[src/rtl/alu_ctrl_pkg.sv]
// -----------------------------------------------------------------------------
// alu_ctrl_pkg
// Shared definitions for the ID/EX ALU control stage:
//   - LEGv8 opcode constants (11-bit instruction[31:21]); opcodes that carry
//     operand bits in their low positions also get a mask (1 = bit is compared)
//   - alu_op_e: 4-bit ALU operation encodings
//   - state_e : EX register occupancy state
//   - opc_match(): masked opcode compare helper
// -----------------------------------------------------------------------------
package alu_ctrl_pkg;

  typedef enum logic [3:0] {
    OP_PASSB = 4'b0000,
    OP_ADD   = 4'b0010,
    OP_SUB   = 4'b0011,
    OP_AND   = 4'b0100,
    OP_ORR   = 4'b0101,
    OP_EOR   = 4'b0110,
    OP_LSL   = 4'b1000,
    OP_LSR   = 4'b1001,
    OP_MUL   = 4'b1010
  } alu_op_e;

  typedef enum logic [1:0] {
    EMPTY = 2'd0,
    HOLD  = 2'd1,
    MULTI = 2'd2
  } state_e;

  // Full (exact-match) opcodes
  localparam logic [10:0] OPC_ADD  = 11'b10001011000;
  localparam logic [10:0] OPC_ADDS = 11'b10101011000;
  localparam logic [10:0] OPC_LDUR = 11'b11111000010;
  localparam logic [10:0] OPC_STUR = 11'b11111000000;
  localparam logic [10:0] OPC_SUB  = 11'b11001011000;
  localparam logic [10:0] OPC_SUBS = 11'b11101011000;
  localparam logic [10:0] OPC_AND  = 11'b10001010000;
  localparam logic [10:0] OPC_ORR  = 11'b10101010000;
  localparam logic [10:0] OPC_EOR  = 11'b11001010000;
  localparam logic [10:0] OPC_LSL  = 11'b11010011011;
  localparam logic [10:0] OPC_LSR  = 11'b11010011010;
  localparam logic [10:0] OPC_MUL  = 11'b10011011000;

  // Masked opcodes: value plus compare mask (immediate/offset bits ignored)
  localparam logic [10:0] OPC_ADDI_V = 11'b10010001000;
  localparam logic [10:0] OPC_ADDI_M = 11'b11111111110;
  localparam logic [10:0] OPC_SUBI_V = 11'b11010001000;
  localparam logic [10:0] OPC_SUBI_M = 11'b11111111110;
  localparam logic [10:0] OPC_CBZ_V  = 11'b10110100000;
  localparam logic [10:0] OPC_CBZ_M  = 11'b11111111000;
  localparam logic [10:0] OPC_BL_V   = 11'b10010100000;
  localparam logic [10:0] OPC_BL_M   = 11'b11111100000;

  function automatic logic opc_match(input logic [10:0] opc,
                                     input logic [10:0] val,
                                     input logic [10:0] mask);
    return ((opc & mask) == (val & mask));
  endfunction

endpackage

[src/rtl/alu_op_decode.sv]
// -----------------------------------------------------------------------------
// alu_op_decode
// Purely combinational opcode decoder.
// Ports:
//   opcode_i    in  11  instruction[31:21]
//   alu_on_i    in  1   instruction uses the ALU
//   op_o        out 4   ALU operation (alu_op_e)
//   set_flags_o out 1   ADDS/SUBS
//   illegal_o   out 1   unsupported opcode while alu_on_i=1
//   is_mul_o    out 1   operation is MUL (multi-cycle candidate)
// With alu_on_i=0 every output is forced to 0 regardless of the opcode.
// -----------------------------------------------------------------------------
module alu_op_decode
  import alu_ctrl_pkg::*;
(
  input  logic [10:0] opcode_i,
  input  logic        alu_on_i,
  output alu_op_e     op_o,
  output logic        set_flags_o,
  output logic        illegal_o,
  output logic        is_mul_o
);

  always_comb begin
    op_o        = OP_PASSB;
    set_flags_o = 1'b0;
    illegal_o   = 1'b0;
    is_mul_o    = 1'b0;
    if (alu_on_i) begin
      if (opcode_i == OPC_ADD || opcode_i == OPC_LDUR || opcode_i == OPC_STUR ||
          opc_match(opcode_i, OPC_ADDI_V, OPC_ADDI_M)) begin
        op_o = OP_ADD;
      end else if (opcode_i == OPC_ADDS) begin
        op_o        = OP_ADD;
        set_flags_o = 1'b1;
      end else if (opcode_i == OPC_SUB ||
                   opc_match(opcode_i, OPC_SUBI_V, OPC_SUBI_M)) begin
        op_o = OP_SUB;
      end else if (opcode_i == OPC_SUBS) begin
        op_o        = OP_SUB;
        set_flags_o = 1'b1;
      end else if (opcode_i == OPC_AND) begin
        op_o = OP_AND;
      end else if (opcode_i == OPC_ORR) begin
        op_o = OP_ORR;
      end else if (opcode_i == OPC_EOR) begin
        op_o = OP_EOR;
      end else if (opcode_i == OPC_LSL) begin
        op_o = OP_LSL;
      end else if (opcode_i == OPC_LSR) begin
        op_o = OP_LSR;
      end else if (opcode_i == OPC_MUL) begin
        op_o     = OP_MUL;
        is_mul_o = 1'b1;
      end else if (opc_match(opcode_i, OPC_CBZ_V, OPC_CBZ_M) ||
                   opc_match(opcode_i, OPC_BL_V, OPC_BL_M)) begin
        op_o = OP_PASSB;
      end else begin
        illegal_o = 1'b1;
      end
    end
  end

endmodule

[src/rtl/alu_ctrl_pipe.sv]
// -----------------------------------------------------------------------------
// alu_ctrl_pipe
// Registered ALU control stage on the ID/EX boundary. Decodes the ID opcode
// and captures control word, flag-set and illegal indications into EX.
// MUL holds EX for MUL_LAT non-stalled cycles (busy on all but the last).
// Parameters:
//   CNTRL_W  ALU control width (>=4), encoding zero-extended
//   MUL_LAT  EX cycles for MUL (1..16), 1 = single-cycle
// Ports:
//   clk, rst_n (synchronous, active-low)
//   id_valid, id_opcode[10:0], id_alu_on   ID-side instruction
//   stall, flush                           pipeline control (flush wins)
//   id_ready                               accept possible this cycle
//   ex_valid, ex_alu_cntrl, ex_set_flags, ex_illegal, ex_busy   EX payload
// -----------------------------------------------------------------------------
module alu_ctrl_pipe
  import alu_ctrl_pkg::*;
#(
  parameter int CNTRL_W = 4,
  parameter int MUL_LAT = 4
) (
  input  logic               clk,
  input  logic               rst_n,
  input  logic               id_valid,
  input  logic [10:0]        id_opcode,
  input  logic               id_alu_on,
  input  logic               stall,
  input  logic               flush,
  output logic               id_ready,
  output logic               ex_valid,
  output logic [CNTRL_W-1:0] ex_alu_cntrl,
  output logic               ex_set_flags,
  output logic               ex_illegal,
  output logic               ex_busy
);

  localparam int CNT_W = $clog2(MUL_LAT + 1);
  localparam bit MUL_MULTI = (MUL_LAT > 1);

  generate
    if (CNTRL_W < 4) begin : g_bad_cntrl_w
      $error("alu_ctrl_pipe: CNTRL_W must be >= 4");
    end
    if (MUL_LAT < 1 || MUL_LAT > 16) begin : g_bad_mul_lat
      $error("alu_ctrl_pipe: MUL_LAT must be in 1..16");
    end
  endgenerate

  alu_op_e dec_op;
  logic    dec_set_flags;
  logic    dec_illegal;
  logic    dec_is_mul;

  alu_op_decode u_decode (
    .opcode_i    (id_opcode),
    .alu_on_i    (id_alu_on),
    .op_o        (dec_op),
    .set_flags_o (dec_set_flags),
    .illegal_o   (dec_illegal),
    .is_mul_o    (dec_is_mul)
  );

  state_e             state_q, state_d;
  logic [CNT_W-1:0]   cnt_q, cnt_d;
  logic [CNTRL_W-1:0] cntrl_q, cntrl_d;
  logic               set_flags_q, set_flags_d;
  logic               illegal_q, illegal_d;
  logic               accept;

  // Ready depends only on stall and occupancy so ID can compute it early.
  assign id_ready = !stall && (state_q != MULTI);
  assign accept   = id_valid && id_ready && !flush;

  always_comb begin
    state_d     = state_q;
    cnt_d       = cnt_q;
    cntrl_d     = cntrl_q;
    set_flags_d = set_flags_q;
    illegal_d   = illegal_q;
    if (flush) begin
      state_d     = EMPTY;
      cnt_d       = '0;
      cntrl_d     = '0;
      set_flags_d = 1'b0;
      illegal_d   = 1'b0;
    end else begin
      case (state_q)
        EMPTY, HOLD: begin
          if (accept) begin
            cntrl_d     = CNTRL_W'(dec_op);
            set_flags_d = dec_set_flags;
            illegal_d   = dec_illegal;
            if (dec_is_mul && MUL_MULTI) begin
              state_d = MULTI;
              cnt_d   = CNT_W'(MUL_LAT - 1);
            end else begin
              state_d = HOLD;
              cnt_d   = '0;
            end
          end else if (!stall) begin
            // Bubble: drain EX and keep the payload clean
            state_d     = EMPTY;
            cnt_d       = '0;
            cntrl_d     = '0;
            set_flags_d = 1'b0;
            illegal_d   = 1'b0;
          end
        end
        MULTI: begin
          if (!stall) begin
            if (cnt_q == CNT_W'(1)) begin
              state_d = HOLD;
              cnt_d   = '0;
            end else begin
              cnt_d = cnt_q - CNT_W'(1);
            end
          end
        end
        default: begin
          state_d     = EMPTY;
          cnt_d       = '0;
          cntrl_d     = '0;
          set_flags_d = 1'b0;
          illegal_d   = 1'b0;
        end
      endcase
    end
  end

  always_ff @(posedge clk) begin
    if (!rst_n) begin
      state_q     <= EMPTY;
      cnt_q       <= '0;
      cntrl_q     <= '0;
      set_flags_q <= 1'b0;
      illegal_q   <= 1'b0;
    end else begin
      state_q     <= state_d;
      cnt_q       <= cnt_d;
      cntrl_q     <= cntrl_d;
      set_flags_q <= set_flags_d;
      illegal_q   <= illegal_d;
    end
  end

  assign ex_valid     = (state_q != EMPTY);
  assign ex_busy      = (state_q == MULTI);
  assign ex_alu_cntrl = cntrl_q;
  assign ex_set_flags = set_flags_q;
  assign ex_illegal   = illegal_q;

endmodule
[config.mk]
export PLATFORM = ihp-sg13g2
export DESIGN_NAME = alu_ctrl_pipe
export DESIGN_NICKNAME = d
export VERILOG_FILES = /design/src/rtl/alu_ctrl_pkg.sv /design/src/rtl/alu_op_decode.sv /design/src/rtl/alu_ctrl_pipe.sv
export SDC_FILE = /design/constraint.sdc
export NUM_CORES = 1
export LEC_CHECK = 0
export BUFFER_PORTS_ARGS = -buffer_cell sg13g2_buf_2
export CORE_AREA = 25 25 88 91
export CTS_BUF_LIST = sg13g2_buf_4 sg13g2_buf_8
export DETAILED_ROUTE_END_ITERATION = 7
export DIE_AREA = 0 0 113 116
export PLACE_DENSITY = 0.68
export SLEW_MARGIN = 20
export SYNTH_ARGS = -nofsm -noshare
export SYNTH_HDL_FRONTEND = slang
export SYNTH_HIERARCHICAL = 1
export SYNTH_SLANG_ARGS = --single-unit
[constraint.sdc]
create_clock -name clk -period 1.2 [get_ports clk]
set_input_delay 0.24 -clock clk [delete_from_list [all_inputs] [get_ports clk]]
set_output_delay 0.24 -clock clk [all_outputs]
set_load 0.01 [all_outputs]
==> impl_metrics.ini, run 1 <==
[outcome]
status = completed

[timing]
finClkSkew_ns = 0.00301
finalCritPeriodShare_pct = 87.1
slew_violations = 0
whs_ns = 0.287
rsz0062_at_grt = no
fmax_mhz = 957
tightest_slew_ns = 0.182
slew-limit-headroom_pct = 92.7
setup_tns_ns = 0
drv_fanout = 0
finalCriticalPeriod_ns = 1.05
hold_viol_final = 0
setup_violations = 0
fin_ws_ns = 0.155

[setup_path]
crit_buf_inv = 2
r2r-start = state_q[1]$_SDFFE_PP0P_
crit_path_top_delay_cell = nand3_1
critPathArrivalTime_ns = 1.08
rr_endpoint = ex_alu_cntrl[2]$_SDFFE_PP0P_
path_class = in2reg
crit_family = simple AND/OR/NAND/NOR gates
r2r_slack_ns = 0.30
crit_end = ex_alu_cntrl[3]$_SDFFE_PP0P_
crit_path_start = id_opcode[5]
endpoint_kind = flop
crit_chain = buf_2 > nor2_2 > nand3_1 > nor2_1 > nand4_1 > a21oi_1 > inv_1 > o21ai_1
cp.depth = 8
cpPeakStageDelay_ns = 0.19
ff2ff_path_depth = 5
start_kind = input port
cp.required_ns = 1.24
cp_max_fo = 4

[global_routing]
grt_first_pass_wirelength_um = 5630
grt_max_degree = 9
antenna_found_initial = 0
grt_overflow = 0
grt_usage_pct = 3.79
grt_pass1_vias = 961

[placement]
place.gp.congestion = 0.513
dp_hpwl_um = 2980
placed_cells = 173
pre_cts_slack_ns = 0.00806
io_buffers = 25

[die]
dieArea_sq_mm = 0.0131
ioPinCount = 26
n_tap_cell = 0
die_y_um = 116
core-area_sq_mm = 0.00401
die_w_um = 113
row_count = 17
initial_utilization_pct = 41.0

[clocking]
cts_tree = done
hold_buffers = 0
htree_levels = 1
clock_latency_ns = 0.17
cts_resized = 0
clockRootBuffer = buf_4
cts_buffers = 3
cts.path.max_buffers = 2
clkTransAtPathRegs_ns = 0.04
cts_setup_buffers = 0
cts_num_sinks = 11

[power_and_ir_drop]
power_mw = 0.779
peakVddDrop_mv = 7.96
power-per-cell-area_mw_per_mm2 = 387
leakage_nw = 131

[logic_synthesis]
yosysWarnings = 4
synth_ff_type = dfrbpq_1
yosysTopAreaCell = dfrbpq_1
synth_most_common_cell = nand2_1
synth-seq-cells = 11
synth_cells = 125
synth_cell_type_count = 33
synth.area.top_cells = dfrbpq_1, nand2_1, o21ai_1
ys_top_cells_by_count = nand2_1, nor2_1, o21ai_1
syn_area_sq_mm = 0.00164
synth_seq_area_share_pct = 32.8
avgSynthCellArea_sq_um = 13.1
synth_top_area_share_pct = 32.8

[flow_run]
drv_cap = 0

[detailed_routing]
route.detailed.drc = 0
drtPass1Iterations = 4
vias = 967
ant_nets = 0
avgRoutedWirePerCell_um = 19.8
viasPerCell = 5.46
drt_iter0_markers = 101
drt_wl_total_um = 3510

[hold_path]
hold_class = reg2reg

[cells_and_area]
fin_nets = 195
instances_no_fill = 177
area_growth_pct = 22.7
drive_above_1_share_pct = 20.3
diodes = 0
[layout make-up]
type | instances | area, sq um
Fill cell | 254 | 2000
Multi-Input combinational cell | 99 | 943
Sequential cell | 11 | 539
Timing Repair Buffer | 41 | 343
Tie cell | 11 | 79.8
Clock inverter | 1 | 5.44
Inverter | 11 | 59.9
Clock buffer | 3 | 43.5
[worst register-to-register path: cells and delay by family (launching register included)]
| kind | cells | stage delay, ns |
|---|---|---|
| buffers and inverters | 1 | 0.13 |
| AO/OA/AOI/OAI | 2 | 0.21 |
| AND/OR/NAND/NOR | 2 | 0.20 |
| flip-flops | 1 | 0.23 |
[placed cells by master, fill, tap and decap left out, drive strengths merged, types with 6 or more instances in the layout]
master  synthesis  layout
nand3           6       6
nor2           14      14
and2            6       6
tiehi           1      11
nand2b          7       7
a21oi           7       7
inv            11      12
o21ai          12      12
buf             3      44
nand2          17      17
dfrbpq         11      11
[stage by stage]
| step | instance area [sq um] | util [%] |
|---|---|---|
| after global placement | 1970 | 49.0 |
| final | 2010 | 50.2 |
| after CTS | 2010 | 50.2 |
| after floorplan | 1710 | - |
| after global routing | 2010 | 50.2 |
| after detailed placement | 1970 | 49.0 |
[flip-flops by register name (all words and copies together), names as in the netlist]
signal,cells
ex_illegal,1
ex_set_flags,1
state_q,2
cnt_q,3
ex_alu_cntrl,4
[worst min-delay path by stage]
stage	to	cells past startpoint	start	slack, ns
5_1_grt	ex_alu_cntrl[3]$_SDFFE_PP0P_	2	ex_alu_cntrl[3]$_SDFFE_PP0P_	0.31
3_3_place_gp	ex_set_flags$_SDFFE_PP0P_	2	ex_set_flags$_SDFFE_PP0P_	0.28
6_report	ex_set_flags$_SDFFE_PP0P_	2	ex_set_flags$_SDFFE_PP0P_	0.29
2_1_floorplan	ex_alu_cntrl[0]$_SDFFE_PP0P_	2	ex_alu_cntrl[0]$_SDFFE_PP0P_	0.29
3_5_place_dp	ex_set_flags$_SDFFE_PP0P_	2	ex_set_flags$_SDFFE_PP0P_	0.28
4_1_cts	ex_set_flags$_SDFFE_PP0P_	2	ex_set_flags$_SDFFE_PP0P_	0.29
[power breakdown]
part / internal, mW / switching, mW
sequential: 0.499 / 0.00238
combinational: 0.0434 / 0.0552
clock: 0.0945 / 0.0841
[per-layer routing]
layer   vias up  part of all wire, %  routed length [um]  track usage, %
Metal1      526                    -                   -               -
Metal2      429                   58                2050            10.0
Metal3       12                   40                1410            5.57
Metal4        0                  1.3                  44               0
Metal5        -                    0                   0               0
[kinds of logic (layout without fill, tap and decap cells)]
kind of cell	count (synthesis)	in the layout	synth area share, %
AND/OR/NAND/NOR	73	73	40.8
AO/OA/AOI/OAI	24	24	14.9
buffers and inverters	14	56	9.28
flip-flops	11	11	32.8
XOR/XNOR	2	2	1.77
other	1	11	0.442
(Power assumes the default switching activity.)
==> inputs of run 2 (changes only) <==
Settings changed: ABC_AREA set to 1, PLACE_DENSITY 0.68 to 0.7.
==> impl_metrics.ini, run 2 <==
[logic_synthesis]
synth.area.top_cells = dfrbpq_1, nand2_1, nand3_1
ys_top_cells_by_count = nand2_1, nor2_1, nand3_1
synth-seq-cells = 11
yosysWarnings = 4
synth_top_area_share_pct = 31.1
synth_ff_type = dfrbpq_1
synth_most_common_cell = nand2_1
syn_area_sq_mm = 0.00173
synth_cells = 153
synth_seq_area_share_pct = 31.1
yosysTopAreaCell = dfrbpq_1
avgSynthCellArea_sq_um = 11.3
synth_cell_type_count = 20

[setup_path]
cpMostUsedCell = nor2_1
cp.depth = 11
critPathArrivalTime_ns = 1.09
path_class = in2reg
cp.required_ns = 1.26
crit_path_top_delay_cell = nor2_1
crit_family = simple AND/OR/NAND/NOR gates
endpoint_kind = flop
cpPeakStageDelay_ns = 0.14
crit_buf_inv = 3
cp_max_fo = 3
crit_chain = buf_2 > inv_2 > nor2_2 > inv_2 > nor2_1 > nand3_1 > nor2_1 > nand3_1 > nor2b_1 > nor2_1 > nor2b_2
start_kind = input port
ff2ff_path_depth = 6

[clocking]
cts_tree = done
hold_buffers = 0
clock_latency_ns = 0.17
htree_levels = 1
cts.path.max_buffers = 2
cts_setup_buffers = 0
clockRootBuffer = buf_4
clkTransAtPathRegs_ns = 0.05
cts_buffers = 3
cts_num_sinks = 11
cts_resized = 0

[timing]
finClkSkew_ns = 0.00421
fmax_mhz = 969
hold_viol_final = 0
slew-limit-headroom_pct = 91.9
setup_violations = 0
setup_tns_ns = 0
finalCriticalPeriod_ns = 1.03
finalCritPeriodShare_pct = 86.0
slew_violations = 0
tightest_slew_ns = 0.204
drv_fanout = 0
rsz0062_at_grt = no

[die]
row_count = 17
initial_utilization_pct = 43.2
core-area_sq_mm = 0.00401
ioPinCount = 26
die_w_um = 113
die_y_um = 116
dieArea_sq_mm = 0.0131
n_tap_cell = 0

[global_routing]
grt_pass1_vias = 1036
grt_overflow = 0
antenna_found_initial = 0
grt_usage_pct = 4.00
grt_first_pass_wirelength_um = 6010
grt_max_degree = 9

[cells_and_area]
area_growth_pct = 21.4
fin_nets = 213
final_cell_area_sq_mm = 0.00210
n_fill_cell = 255
diodes = 0
instances_no_fill = 195
ff_latch_area_sq_um = 539
multi_input_area_sq_mm = 0.00103
largest_register_ffs = 4
final_common_cell = nand2_1
drive_above_1_share_pct = 28.2
layout_common_cells = nand2_1, buf_2, nor2_1, nand3_1, a21oi_1

[hold_path]
holdPathStages = 2
hold_class = reg2reg

[detailed_routing]
drt_wl_total_um = 3440
vias = 1010
wl_metal4_um = 138
route.metal3.wl_um = 1250
drt_iter0_markers = 92
wl_metal2_um = 2050
route.detailed.drc = 0
highest_layer = Metal4
ant_nets = 0
viasPerCell = 5.18
drtPass1Iterations = 4
avgRoutedWirePerCell_um = 17.6

[outcome]
status = completed

[placement]
placed_cells = 191
io_buffers = 25
place.gp.congestion = 0.491
dp_hpwl_um = 2970
placed_area_sq_mm = 0.00205

[power_and_ir_drop]
power-per-cell-area_mw_per_mm2 = 372
leakage_nw = 125
peakVddDrop_mv = 1.41

[flow_run]
drv_cap = 0
==> run 2: changes by cell type after synthesis, moves of 6 or more <==
cell / before / now
nand2_1: 16 / 33
nor2_1: 13 / 19
nand3_1: 6 / 16
a21oi_1: 5 / 13
nand2_2: 1 / 8
o21ai_1: 12 / 4
inv_2: 0 / 8
==> run 2: logic make-up (layout without fill, tap and decap cells) <==
| family | after synthesis | in the layout | share of synthesized area, % |
|---|---|---|---|
| AND/OR/NAND/NOR | 101 | 101 | 50.0 |
| buffers and inverters | 22 | 54 | 8.70 |
| AO/OA/AOI/OAI | 17 | 17 | 8.91 |
| flip-flops | 11 | 11 | 31.1 |
| other | 1 | 11 | 0.419 |
| XOR/XNOR | 1 | 1 | 0.839 |
==> run 2: final timing paths <==
| path | startpoint | end | slack, ns |
|---|---|---|---|
| worst max-delay path | id_opcode[10] | cnt_q[1]$_SDFFE_PP0P_ | 0.17 |
| worst min-delay path | ex_illegal$_SDFFE_PP0P_ | ex_illegal$_SDFFE_PP0P_ | 0.30 |
| worst max register to register | state_q[0]$_SDFFE_PP0P_ | cnt_q[2]$_SDFFE_PP0P_ | 0.29 |
| worst min register to register | ex_illegal$_SDFFE_PP0P_ | ex_illegal$_SDFFE_PP0P_ | 0.30 |
==> run 2: report_power, final <==
group,total (mW),switching (mW),internal [mW]
Clock,0.179,0.0842,0.0945
Sequential,0.502,0.00234,0.500
Combinational,0.102,0.0620,0.0395
==> run 2: tightest hold or removal path, delay by kind of cell (launching register included) <==
family          cells  cell delay [ns]
flops               1             0.18
compound gates      1             0.05
simple gates        1             0.04
==> run 2: area by class of cell <==
| type | instances | area share (%) |
|---|---|---|
| multi-input combinational | 119 | 49.2 |
| inverter | 22 | 7.17 |
| clock buffer | 3 | 2.07 |
| sequential | 11 | 25.6 |
| timing repair buffer | 28 | 11.8 |
| clock inverter | 1 | 0.259 |
| tie | 11 | 3.80 |
==> run 2: per-stage QoR <==
stage | util, % | setup WS [ns] | power [mW] | hold slack [ns]
floorplan | - | 0.210 | 0.567 | 0.273
global placement | 51.2 | 0.0310 | 0.608 | 0.290
detailed placement | 51.2 | 0.00291 | 0.610 | 0.294
CTS | 52.4 | 0.187 | 0.786 | 0.308
global route | 52.4 | 0.0148 | 0.815 | 0.321
finish | 52.4 | 0.168 | 0.782 | 0.303
==> run 2: routing by layer <==
metal | global-route usage [%] | up-vias
Metal3 | 5.38 | 25
Metal5 | 0 | -
Metal4 | 0 | 0
Metal2 | 11.2 | 418
Metal1 | - | 567
